## config.mk

```make
export PLATFORM = ihp-sg13g2
export DESIGN_NAME = lfsr_sweep_generator_flat
export DESIGN_NICKNAME = d
export VERILOG_FILES = /design/src/rtl/lfsr_sweep_generator_if.sv /design/src/rtl/lfsr_sweep_generator.sv /design/src/flat_wrapper.sv
export SDC_FILE = /design/constraint.sdc
export NUM_CORES = 1
export LEC_CHECK = 0
export ABC_AREA = 1
export BUFFER_PORTS_ARGS = -buffer_cell sg13g2_buf_2
export CAP_MARGIN = 25
export CORE_UTILIZATION = 25
export DETAILED_ROUTE_END_ITERATION = 8
export RECOVER_POWER = 25
export SLEW_MARGIN = 30
export SYNTH_ARGS = -nofsm -noshare
export SYNTH_HDL_FRONTEND = slang
export SYNTH_SLANG_ARGS = --single-unit
```

## constraint.sdc

```tcl
create_clock -name clk_96MHz -period 4.05 [get_ports clk_96MHz]
set_clock_uncertainty 0.05 [all_clocks]
set_input_delay 0 -clock clk_96MHz [delete_from_list [all_inputs] [get_ports clk_96MHz]]
set_output_delay 0 -clock clk_96MHz [all_outputs]
set_load 0.01 [all_outputs]
```

## src/rtl/lfsr_sweep_generator_if.sv

```systemverilog
// rtl/lfsr_sweep_generator_if.sv - request/report bundle between a sweep controller and lfsr_sweep_generator
interface lfsr_sweep_generator_if;
  logic [23:0] ts_now;
  logic        start;
  logic        poly_sel;
  logic [16:0] seed;
  logic [16:0] length;
  logic        busy;
  logic        done;
  logic        err;
  logic        chip_strobe;
  logic        data_out;
  logic [16:0] value;
  logic [16:0] iteration_number;
  logic [23:0] ts_start;

  modport master (
    output ts_now, start, poly_sel, seed, length,
    input  busy, done, err, chip_strobe, data_out, value, iteration_number, ts_start
  );

  modport slave (
    input  ts_now, start, poly_sel, seed, length,
    output busy, done, err, chip_strobe, data_out, value, iteration_number, ts_start
  );
endinterface

```

## src/rtl/lfsr_sweep_generator.sv

```systemverilog
// rtl/lfsr_sweep_generator.sv - seeded 17-bit LFSR chip emitter; BMC_ENCODE_EN selects biphase-mark line coding
module lfsr_sweep_generator #(
  parameter int unsigned CHIP_DIV = 16,
  parameter logic [16:0] POLY_A   = 17'h1d258,
  parameter logic [16:0] POLY_B   = 17'h17e04
) (
  input  logic                   clk_96MHz,
  input  logic                   reset,
  lfsr_sweep_generator_if.slave  sweep
);
  localparam int unsigned      DIV_W    = $clog2(CHIP_DIV);
  localparam logic [DIV_W-1:0] DIV_LAST = DIV_W'(CHIP_DIV - 1);
  localparam logic [DIV_W-1:0] DIV_HALF = DIV_W'(CHIP_DIV / 2);

  typedef enum logic [1:0] {IDLE, LOAD, RUN, DONE} state_e;

  state_e           state_q;
  logic [DIV_W-1:0] div_q;
  logic             first_q;
  logic [16:0]      seed_q;
  logic [16:0]      poly_q;
  logic [16:0]      len_q;
  logic [16:0]      value_q;
  logic [16:0]      iter_q;
  logic [23:0]      ts_start_q;
  logic             busy_q;
  logic             done_q;
  logic             err_q;
  logic             strobe_q;
  logic             data_q;
  logic [16:0]      lfsr_d;
  logic             last_chip;

  assign lfsr_d    = {value_q[15:0], ^(value_q & poly_q)};
  assign last_chip = (iter_q == len_q - 17'd1);

`ifndef BMC_ENCODE_EN
  // Chip 0 emits the seed itself; later chips emit the freshly stepped state.
  logic chip_bit;
  assign chip_bit = first_q ? value_q[16] : lfsr_d[16];
`endif

  always_ff @(posedge clk_96MHz or posedge reset) begin
    if (reset) begin
      state_q    <= IDLE;
      div_q      <= '0;
      first_q    <= 1'b0;
      seed_q     <= '0;
      poly_q     <= '0;
      len_q      <= '0;
      value_q    <= '0;
      iter_q     <= '0;
      ts_start_q <= '0;
      busy_q     <= 1'b0;
      done_q     <= 1'b0;
      err_q      <= 1'b0;
      strobe_q   <= 1'b0;
      data_q     <= 1'b0;
    end else begin
      case (state_q)
        IDLE: begin
          if (sweep.start) begin
            seed_q <= sweep.seed;
            poly_q <= sweep.poly_sel ? POLY_B : POLY_A;
            len_q  <= sweep.length;
            if (sweep.seed == '0) begin
              state_q <= DONE;
              done_q  <= 1'b1;
              err_q   <= 1'b1;
            end else if (sweep.length == '0) begin
              state_q <= DONE;
              done_q  <= 1'b1;
            end else begin
              state_q <= LOAD;
            end
          end
        end
        LOAD: begin
          value_q    <= seed_q;
          iter_q     <= '0;
          ts_start_q <= sweep.ts_now;
          busy_q     <= 1'b1;
          div_q      <= '0;
          first_q    <= 1'b1;
          data_q     <= 1'b0;
          state_q    <= RUN;
        end
        RUN: begin
          div_q    <= (div_q == DIV_LAST) ? '0 : div_q + DIV_W'(1);
          strobe_q <= 1'b0;
          if (div_q == '0) begin
            // The chip-boundary edge either finishes the sweep or opens the next chip.
            if (!first_q && last_chip) begin
              state_q <= DONE;
              done_q  <= 1'b1;
              busy_q  <= 1'b0;
              data_q  <= 1'b0;
            end else begin
              strobe_q <= 1'b1;
              first_q  <= 1'b0;
              if (!first_q) begin
                value_q <= lfsr_d;
                iter_q  <= iter_q + 17'd1;
              end
`ifdef BMC_ENCODE_EN
              data_q <= ~data_q;
`else
              data_q <= chip_bit;
`endif
            end
          end
`ifdef BMC_ENCODE_EN
          else if (div_q == DIV_HALF && value_q[16]) begin
            data_q <= ~data_q;
          end
`endif
        end
        DONE: begin
          done_q  <= 1'b0;
          err_q   <= 1'b0;
          state_q <= IDLE;
        end
        default: state_q <= IDLE;
      endcase
    end
  end

  assign sweep.busy             = busy_q;
  assign sweep.done             = done_q;
  assign sweep.err              = err_q;
  assign sweep.chip_strobe      = strobe_q;
  assign sweep.data_out         = data_q;
  assign sweep.value            = value_q;
  assign sweep.iteration_number = iter_q;
  assign sweep.ts_start         = ts_start_q;
endmodule
```

## src/flat_wrapper.sv

```systemverilog
// flat-port wrapper written by rule: the top's interface ports become plain ports
module lfsr_sweep_generator_flat 
#(
  parameter int unsigned CHIP_DIV = 16,
  parameter logic [16:0] POLY_A   = 17'h1d258,
  parameter logic [16:0] POLY_B   = 17'h17e04
)
  (clk_96MHz, reset, sweep_ts_now, sweep_start, sweep_poly_sel, sweep_seed, sweep_length, sweep_busy, sweep_done, sweep_err, sweep_chip_strobe, sweep_data_out, sweep_value, sweep_iteration_number, sweep_ts_start);
  lfsr_sweep_generator_if sweep_i ();
  input  logic clk_96MHz;
  input  logic reset;
  input wire logic [$bits(sweep_i.ts_now)-1:0] sweep_ts_now;
  input wire logic [$bits(sweep_i.start)-1:0] sweep_start;
  input wire logic [$bits(sweep_i.poly_sel)-1:0] sweep_poly_sel;
  input wire logic [$bits(sweep_i.seed)-1:0] sweep_seed;
  input wire logic [$bits(sweep_i.length)-1:0] sweep_length;
  output wire logic [$bits(sweep_i.busy)-1:0] sweep_busy;
  output wire logic [$bits(sweep_i.done)-1:0] sweep_done;
  output wire logic [$bits(sweep_i.err)-1:0] sweep_err;
  output wire logic [$bits(sweep_i.chip_strobe)-1:0] sweep_chip_strobe;
  output wire logic [$bits(sweep_i.data_out)-1:0] sweep_data_out;
  output wire logic [$bits(sweep_i.value)-1:0] sweep_value;
  output wire logic [$bits(sweep_i.iteration_number)-1:0] sweep_iteration_number;
  output wire logic [$bits(sweep_i.ts_start)-1:0] sweep_ts_start;
  assign sweep_i.ts_now = sweep_ts_now;
  assign sweep_i.start = sweep_start;
  assign sweep_i.poly_sel = sweep_poly_sel;
  assign sweep_i.seed = sweep_seed;
  assign sweep_i.length = sweep_length;
  assign sweep_busy = sweep_i.busy;
  assign sweep_done = sweep_i.done;
  assign sweep_err = sweep_i.err;
  assign sweep_chip_strobe = sweep_i.chip_strobe;
  assign sweep_data_out = sweep_i.data_out;
  assign sweep_value = sweep_i.value;
  assign sweep_iteration_number = sweep_i.iteration_number;
  assign sweep_ts_start = sweep_i.ts_start;
  lfsr_sweep_generator #(.CHIP_DIV(CHIP_DIV), .POLY_A(POLY_A), .POLY_B(POLY_B)) u_core (.clk_96MHz(clk_96MHz), .reset(reset), .sweep(sweep_i));
endmodule
```

==> results_dict.tcl, run 1 <==
set metrics [dict create \
    p_per_area_nw_per_um2 340.9 \
    slowest_delay_ns 0.24 \
    cap_viol_max_count 0 \
    grt_pass1_vias 4914 \
    arrival_ns 2.89 \
    dp.final_hpwl_um 17430 \
    n_fill_cell 2657 \
    final_common_cell "dfrbpq_1" \
    worst_path_max_delay_cell "nand4_1" \
    utilization 0.3217 \
    firstDrtPassIters 4 \
    synth_area_um2 10260 \
    post-synth-top-area-cell "dfrbpq_1" \
    cp_data_required_time_ns 4.18 \
    diodes 0 \
    tns_ns 0 \
    clock_latency_ns 0.30 \
    clkSinkCount 107 \
    grt_start_max_net_pins 17 \
    synth_area_leaders "dfrbpq_1 51%, mux2_1 8.8%, nand2_2 6.6%, nand2_1 5.3%, nand3_1 4.6%" \
    yosysSeqAreaShare 0.5107 \
    syn_nets 669 \
    yosysWarnings 1 \
    final_hold_viol_count 0 \
    hp-class "input port to flop" \
    netlist.area_leader.share 0.5107 \
    rsz0062_at_grt "no" \
    setup_violations 0 \
    antenna_found_initial 0 \
    avgSynthCellArea_um2 16.91 \
    cts_buffer_depth 2 \
    worstSetupEndpointType "flop" \
    dr_wl_metal4_um 91 \
    taps 0 \
    rows 53 \
    p_leak_nw 1800 \
    fp.dieW_um 237.6 \
    status "finished, violations left" \
    routabilityCongestion 0.5345 \
    dieHeight_um 237.6 \
    wl_metal2_um 11680 \
    start_util 0.2535 \
    worst_pin_slew_ns 0.4676 \
    ios 125 \
    final_cell_mix "107 x dfrbpq_1, 101 x buf_1, 75 x nand2_1" \
    min_period_ns 2.757 \
    path_cells "nor2_2, nand4_1, nor3_2, nand4_1, nor3_2, nand3_1, nand2_1, xnor2_1, nor2b_2, nand3_1, nand3_1, nand2_2, nand2_2, buf_1, buf_1, nand2_1, nand2_1" \
    ctsRootBufferMaster "buf_8" \
    die_area_um2 56470 \
    cts_tree "done" \
    start_kind "flop" \
    cts_buffers 17 \
    ys_types 28 \
    track_usage 0.05208 \
    fin_crit_sh 0.6808 \
    fanout_violations 1 \
    metal3WireLength_um 10010 \
    synth_cells 607 \
    syn_to_final_growth_pct 26.89 \
    critPathTopFamily "simple AND/OR/NAND/NOR gates" \
    maxSlewViolCount 0 \
    drcViolationCount 0 \
    clkSlewWorstSetupHoldPaths_ns 0.03 \
    worstPathMaxFanout 8 \
    yosys_register_bits 107 \
    grt_overflow_total 0 \
    vdd.ir_drop.worst_uv 7860 \
    grt_first_pass_wirelength_um 33730 \
    drt.antenna.violating_nets 0 \
    avgRoutedWirePerCell_um 26.15 \
    drive_above_1_share 0.1885 \
    violations "fanout limit" \
    fmax_ghz 0.3627 \
    num_vias 4550 \
    htree_levels 4 \
    io_buffers 124 \
    slew_headroom 0.8135 \
    first_iter_violations 153 \
    critPathKind "flop to flop" \
    drt-total-wl_um 21790 \
    viasPerCell 5.462 \
    core_area_um2 40480 \
    nets 892 \
    critPathBufInv 2 \
    cts-resized-gates 0 \
]
[registers in the layout, indices dropped and copies added (netlist names)]
signal and flops:
u_core.sweep.ts_start 24, u_core.len_q 17, u_core.seed_q 17, u_core.sweep.iteration_number 17, u_core.sweep.value 17, u_core.div_q 4
u_core.poly_q 3, u_core.state_q 2, u_core.first_q 1, u_core.sweep.busy 1, u_core.sweep.chip_strobe 1, u_core.sweep.data_out 1
u_core.sweep.done 1, u_core.sweep.err 1
[Yosys cell counts, drive strengths merged]
| master | instances |
|---|---|
| o21ai | 26 |
| xnor2 | 22 |
| nor2b | 3 |
| nor4 | 5 |
| nor3 | 24 |
| buf | 29 |
| inv | 55 |
| mux2 | 50 |
| and2 | 1 |
| nand3 | 52 |
| a22oi | 1 |
| nand2 | 137 |
| nor2 | 53 |
| a21o | 4 |
| xor2 | 2 |
| dfrbpq | 107 |
| nand4 | 6 |
| a21oi | 26 |
| nand2b | 4 |
[metal layers]
layer   share of wire  vias to the layer above  track usage
Metal3           0.46                       31      0.08658
Metal1              -                     2517            -
Metal5              0                        -            0
Metal4         0.0042                        0            0
Metal2           0.54                     2002       0.1256
[power breakdown]
group / switching (mW) / internal (mW)
clock network: 0.306 / 0.595
logic: 0.712 / 0.611
registers: 0.199 / 2.01
total: 1.22 / 3.22
[through the flow]
stage	total power, mW	hold slack [ns]	std cells	setup slack (ns)	area, µm²
floorplan	3.223	0.06414	607	1.954	10260
global placement	3.540	0.1400	748	1.418	11320
detailed placement	3.558	0.1407	748	1.277	11320
CTS	4.518	0.1734	833	1.270	13120
global route	4.686	0.1755	833	0.9008	13020
finish	4.439	0.1974	833	1.293	13020
[worst reg2reg max path, stage delays in order (launching register included)]
cell and delay [ns]:
dfrbpq_1 0.22, nor2_2 0.12, nand4_1 0.21, nor3_2 0.17, nand4_1 0.24, nor3_2 0.11
nand3_1 0.16, nand2_1 0.08, xnor2_1 0.09, nor2b_2 0.11, nand3_1 0.11, nand3_1 0.11
nand2_2 0.15, nand2_2 0.13, buf_1 0.22, buf_1 0.24, nand2_1 0.08, nand2_1 0.04
[worst paths after layout]
kind	start	slack, ns	endpoint	cells past startpoint
worst max-delay path	u_core.len_q[1]$_DFFE_PP0P_	1.29	u_core.sweep.iteration_number[14]$_DFFE_PP0P_	17
worst min-delay path	sweep_ts_now[19]	0.20	u_core.sweep.ts_start[19]$_DFFE_PP0P_	3
worst max register to register	u_core.len_q[1]$_DFFE_PP0P_	1.29	u_core.sweep.iteration_number[14]$_DFFE_PP0P_	17
worst min register to register	u_core.seed_q[14]$_DFFE_PP0P_	0.24	u_core.seed_q[14]$_DFFE_PP0P_	2
max in group asynchronous	reset	2.55	u_core.poly_q[13]$_DFFE_PP0P_	7
min in group asynchronous	reset	0.39	u_core.seed_q[8]$_DFFE_PP0P_	3
[final cells by class]
cell class                      count  area, µm²  share of cell area
Inverter                           55      303.0             0.02327
Clock buffer                       17      749.3             0.05754
Timing Repair Buffer              233       2388              0.1833
Sequential cell                   107       5242              0.4025
Clock inverter                      5      27.22            0.002090
Multi-Input combinational cell    416       4315              0.3313
[what timing repair did]
item	CTS	global route
endpoints found under the hold margin	70	0
hold buffers	63	0
endpoints found under the setup margin	0	0
setup buffers	0	0
[cells by family (layout without fill, tap and decap cells)]
| logic type | count (synthesis) | in the layout | synth area share |
|---|---|---|---|
| and+or+nand+nor | 285 | 285 | 0.2461 |
| DFF | 107 | 107 | 0.5107 |
| buffers and inverters | 84 | 310 | 0.06894 |
| AOI/OAI and AO/OA | 57 | 57 | 0.05197 |
| muxes | 50 | 50 | 0.08839 |
| xor gates and xnor gates | 24 | 24 | 0.03394 |
(Power assumes the default switching activity.)
==> run 2: changes to the inputs <==
Clock period 4.05 ns to 2.4 ns, I/O delays scaled along.
==> run 2 against run 1 <==
  * The run still ends with fanout limit unresolved
  * Maximum frequency rose by 24%
  * Critical path depth rose by 2
  * Die area did not move
  * Combinational power rose by 79%
  * Final area rose by 2.0%
  * Total power rose by 72%
  * Wire length rose by 1.9%
  * Sequential cell count did not move
  * Worst hold slack improved by 0.00068 ns
  * Worst setup slack got worse by 1.1 ns
  * First-iteration DRC count rose by 10%
  * Sequential share of layout area fell by 0.75 points
  * Largest power group unchanged
  * Critical path type unchanged
==> results_dict.tcl, run 2 (synthesis gave the netlist of run 1 again) <==
set metrics [dict create \
    worstSetupEndpointType "flop" \
    drt.antenna.violating_nets 0 \
    grt_overflow_total 0 \
    min_period_ns 2.218 \
    setup_violations 0 \
    rsz0062_at_grt "yes" \
    dieHeight_um 237.6 \
    core_area_um2 40480 \
    utilization 0.3282 \
    tns_ns 0 \
    p_leak_nw 1783 \
    avgRoutedWirePerCell_um 26.00 \
    holdWs_ns 0.1981 \
    critPathTopFamily "simple AND/OR/NAND/NOR gates" \
    p_sw_frac 0.2717 \
    final_hold_viol_count 0 \
    fanout_violations 1 \
    grt_pass1_vias 4909 \
    start_util 0.2535 \
    ios 125 \
    worst_path_max_delay_cell "dfrbpq_2" \
    diodes 0 \
    drcViolationCount 0 \
    slew_headroom 0.8697 \
    violations "fanout limit" \
    p_comb_frac 0.310 \
    final_cells 854 \
    fin_crit_sh 0.9240 \
    fmax_ghz 0.4509 \
    cap_viol_max_count 0 \
    power_mw 7.618 \
    arrival_ns 2.35 \
    grt_first_pass_wirelength_um 34030 \
    viasPerCell 5.383 \
    pwr-share-seq 0.491 \
    switching_power_mw 2.070 \
    start_kind "flop" \
    cpMostUsedCell "nand2_2" \
    place_inst 762 \
    cp_data_required_time_ns 2.53 \
    num_vias 4597 \
    final_cell_mix "107 x buf_1, 104 x dfrbpq_1, 75 x nand2_1, 75 x buf_2, 63 x dlygate4sd3_1" \
    first_iter_violations 169 \
    htree_levels 4 \
    clkSinkCount 107 \
    drt-total-wl_um 22210 \
    cts_tree "done" \
    antenna_found_initial 0 \
    io_buffers 124 \
    maxSlewViolCount 0 \
    drive_above_1_share 0.2096 \
    ctsRootBufferMaster "buf_8" \
    dp.final_hpwl_um 17410 \
    taps 0 \
    clock_latency_ns 0.30 \
    path_cells "nor2_2, buf_1, nand4_1, nor3_2, nand4_1, buf_4, nor3_2, nand3_1, nand2_1, xnor2_1, nor2b_2, nand3_1, nand3_1, nand2_2, nand2_2, buf_4, buf_2, nand2_2, nand2_2" \
    p_per_area_nw_per_um2 573.4 \
    final_common_cell "buf_1" \
    grt_start_max_net_pins 17 \
    die_area_um2 56470 \
    fp.dieW_um 237.6 \
    critPathBufInv 4 \
    cts_buffer_depth 2 \
    rows 53 \
    routabilityCongestion 0.5330 \
    worstPathMaxFanout 6 \
    vdd.ir_drop.worst_uv 7764 \
    internal_power_mw 5.546 \
    nets 913 \
    track_usage 0.05246 \
    critPathKind "flop to flop" \
    clkSlewWorstSetupHoldPaths_ns 0.03 \
    worst_pin_slew_ns 0.3266 \
    status "finished, violations left" \
    cts_buffers 17 \
    syn_to_final_growth_pct 29.43 \
    hp-class "input port to flop" \
    firstDrtPassIters 4 \
    slowest_delay_ns 0.20 \
    clkPwrFrac 0.199 \
    largest_reg_flops 24 \
]
## run 2: changes by cell type in the layout (fill, tap and decap cells not counted), sizes merged
cell | before | now
buf | 187 | 208
## run 2: cell type report
class                           instances  area (µm²)
Clock buffer                           17       749.3
Multi-Input combinational cell        416        4333
Fill cell                            2663       27200
Sequential cell                       107        5247
Inverter                               55       303.0
Timing Repair Buffer                  254        2625
Clock inverter                          5       27.22
## run 2: repair_timing
action / CTS / global route
resized for setup: 0 / 24
setup buffers: 0 / 7
hold endpoints to repair: 65 / 0
setup endpoints to repair: 0 / 33
hold buffers: 63 / 0
## run 2: power groups by stage
| stage | clock network (mW) | registers (mW) | logic [mW] |
|---|---|---|---|
| 2_1_floorplan | 0 | 3.74 | 1.70 |
| 6_report | 1.51 | 3.74 | 2.36 |
| 3_5_place_dp | 0 | 3.76 | 2.29 |
| 5_1_grt | 1.60 | 3.81 | 2.62 |
| 4_1_cts | 1.54 | 3.75 | 2.37 |
| 3_3_place_gp | 0 | 3.76 | 2.25 |
## run 2: final timing paths
check                      depth (start not counted)                         start                                             to  slack (ns)
hold / removal                                     3              sweep_ts_now[19]          u_core.sweep.ts_start[19]$_DFFE_PP0P_        0.20
hold reg to reg                                    2  u_core.seed_q[7]$_DFFE_PP0P_                   u_core.seed_q[7]$_DFFE_PP0P_        0.24
max in group asynchronous                          6                         reset  u_core.sweep.iteration_number[11]$_DFFE_PP0P_        1.15
setup / recovery                                  19   u_core.len_q[0]$_DFFE_PP0P_   u_core.sweep.iteration_number[3]$_DFFE_PP0P_        0.18
setup reg to reg                                  19   u_core.len_q[0]$_DFFE_PP0P_   u_core.sweep.iteration_number[3]$_DFFE_PP0P_        0.18
min in group asynchronous                          3                         reset                   u_core.seed_q[9]$_DFFE_PP0P_        0.38
## run 2: metal layers
layer,vias to the layer above,global-route usage,wire length [µm],part of all wire
Metal5,-,0,0,0
Metal4,0,0.0003815,236,0.011
Metal3,40,0.08486,9827,0.44
Metal2,1993,0.1292,12140,0.55
Metal1,2564,-,-,-
## run 2: tightest hold or removal path: stages
cell and delay [ns]:
dlygate4sd3_1 0.34, buf_2 0.07, mux2_1 0.08
## run 2: metrics by stage
stage	setup slack (ns)	cell area, µm²
3_3_place_gp	0.1705	11440
2_1_floorplan	0.3036	10260
5_1_grt	-0.03010	13290
6_report	0.1824	13290
4_1_cts	0.09786	13250
3_5_place_dp	0.1060	11440
==> run 3: changes to the inputs <==
Settings changed: CTS_BUF_LIST set to sg13g2_buf_8, PLACE_DENSITY_LB_ADDON set to 0.1.
==> run 3 against run 2 <==
  * The flow still finishes with violations (fanout limit)
  * Non-clock buffer count rose by 9
  * Sequential power about the same
  * Worst setup slack better by 0.0014 ns
  * Cell count up 1.1%
  * Largest cell class unchanged
  * Highest routed layer unchanged
==> results_dict.tcl, run 3 (synthesis gave the netlist of run 1 again) <==
set metrics [dict create \
    die_area_um2 56470 \
    viasPerCell 5.496 \
    worstReg2RegStart "u_core.len_q[0]$_DFFE_PP0P_" \
    regToRegSetupSlack_ns 0.18 \
    clock_latency_ns 0.24 \
    worstSetupEndpointType "flop" \
    violations "fanout limit" \
    rsz0062_at_grt "yes" \
    start_kind "flop" \
    fp.dieW_um 237.6 \
    dieHeight_um 237.6 \
    fin_ws_ns 0.1838 \
    grt_most_used_layer "Metal2" \
    worst_pin_slew_ns 0.4771 \
    fin_crit_sh 0.9234 \
    grt_start_max_net_pins 17 \
    arrival_ns 2.29 \
    core_area_um2 40480 \
    grt_overflow_total 0 \
    avgRoutedWirePerCell_um 27.48 \
    grtUsagemetal3 0.09765 \
    final_hold_viol_count 0 \
    cap_viol_max_count 0 \
    grt_first_pass_wirelength_um 36580 \
    fanout_violations 1 \
    worstPathMaxFanout 8 \
    p_per_area_nw_per_um2 553.8 \
    final_common_cell "dfrbpq_1" \
    ctsRootBufferMaster "buf_8" \
    critPathKind "flop to flop" \
    maxSlewViolCount 0 \
    r2r_cells 20 \
    power_mw 7.252 \
    slew_headroom 0.8097 \
    diodes 0 \
    min_period_ns 2.216 \
    vdd.ir_drop.worst_uv 11040 \
    holdWs_ns 0.1001 \
    fmax_ghz 0.4512 \
    nets 922 \
    setup_violations 0 \
    cts_tree "done" \
    start_util 0.2535 \
    io_buffers 124 \
    endpoint "u_core.sweep.iteration_number[1]$_DFFE_PP0P_" \
    cp_data_required_time_ns 2.47 \
    grtUsagemetal4 0.00007631 \
    routabilityCongestion 0.5312 \
    antenna_found_initial 0 \
    crit_start "u_core.len_q[0]$_DFFE_PP0P_" \
    utilization 0.3235 \
    drcViolationCount 0 \
    grt_pass1_vias 5260 \
    grt.metal2_usage 0.1307 \
    first_iter_violations 190 \
    final_cell_mix "105 x dfrbpq_1, 101 x buf_1, 89 x buf_2" \
    taps 0 \
    largest_reg_flops 24 \
    r2r_end "u_core.sweep.iteration_number[1]$_DFFE_PP0P_" \
    ios 125 \
    track_usage 0.05634 \
    drive_above_1_share 0.2260 \
    clkSlewWorstSetupHoldPaths_ns 0.04 \
    post-place-ws_ns 0.003355 \
    hp-class "input port to async pin" \
    drt.antenna.violating_nets 0 \
    clkSinkCount 107 \
    status "finished, violations left" \
    drt-total-wl_um 23720 \
    rows 53 \
    p_leak_nw 1782 \
    cts_buffers 17 \
    num_vias 4743 \
    htree_levels 4 \
    firstDrtPassIters 4 \
    dp.final_hpwl_um 18510 \
    syn_to_final_growth_pct 27.59 \
    cts_buffer_depth 2 \
]
==> run 3: cell types whose count changed in the layout (fill, tap and decap cells not counted) <==
cell,delta
nor2_1,+3
buf_1,-6
nand2_2,+2
dfrbpq_2,-1
nand2_1,-2
buf_8,+24
nor2_2,-3
buf_4,-4
dlygate4sd3_1,-3
buf_2,+14
buf_16,-16
dfrbpq_1,+1
==> run 3: critical path: stages, from the launching register on <==
cell      delay (ns)
dfrbpq_2        0.20
nor2_2          0.09
nand3_1         0.14
nor3_2          0.13
nand3_1         0.15
nor3_2          0.16
nand3_1         0.11
buf_4           0.10
nor3_2          0.11
nand2_2         0.07
nor2_1          0.06
a21oi_1         0.04
nor2_1          0.07
nand3_1         0.13
nand3_1         0.09
nand2_2         0.08
nand2_2         0.06
buf_8           0.11
buf_8           0.09
nand2_2         0.05
nand2_2         0.03
==> run 3: power breakdown <==
part | switching [mW] | internal [mW]
clock network | 0.459 | 0.524
registers | 0.342 | 3.40
logic | 1.28 | 1.24
==> run 3: area by class of cell <==
class,count,area (µm²)
clock buffer,17,401.0
clock inverter,5,27.22
fill,2711,27390
inverter,55,303.0
multi-input combinational,416,4329
sequential,107,5245
timing repair buffer,263,2791
==> run 3: per-stage QoR <==
step	TNS, ns	cells	instance area, µm²
after floorplan	0	607	10260
after global routing	-0.08901	863	13100
after global placement	0	765	11510
after detailed placement	0	765	11510
final	0	863	13100
after CTS	0	848	12930
==> run 3: what timing repair did <==
| item | 4_1_cts | 5_1_grt |
|---|---|---|
| setup endpoints to repair | 3 | 34 |
| gates resized for setup | 1 | 21 |
| hold endpoints to repair | 63 | 0 |
| setup buffers | 1 | 15 |
| pin swaps | 2 | 16 |
| hold buffers | 60 | 0 |
==> run 3: worst min-delay path by stage <==
stage,start,to,cells after the start
floorplan,sweep_length[11],u_core.len_q[11]$_DFFE_PP0P_,2
global placement,sweep_length[7],u_core.len_q[7]$_DFFE_PP0P_,3
detailed placement,sweep_ts_now[12],u_core.sweep.ts_start[12]$_DFFE_PP0P_,2
CTS,reset,u_core.sweep.ts_start[0]$_DFFE_PP0P_,2
global route,reset,u_core.sweep.ts_start[0]$_DFFE_PP0P_,2
finish,reset,u_core.sweep.ts_start[0]$_DFFE_PP0P_,2
==> run 3: per-layer routing <==
layer / vias to the layer above / wire, µm
Metal2: 2118 / 12460
Metal1: 2585 / -
Metal3: 40 / 11010
Metal5: - / 0
Metal4: 0 / 249
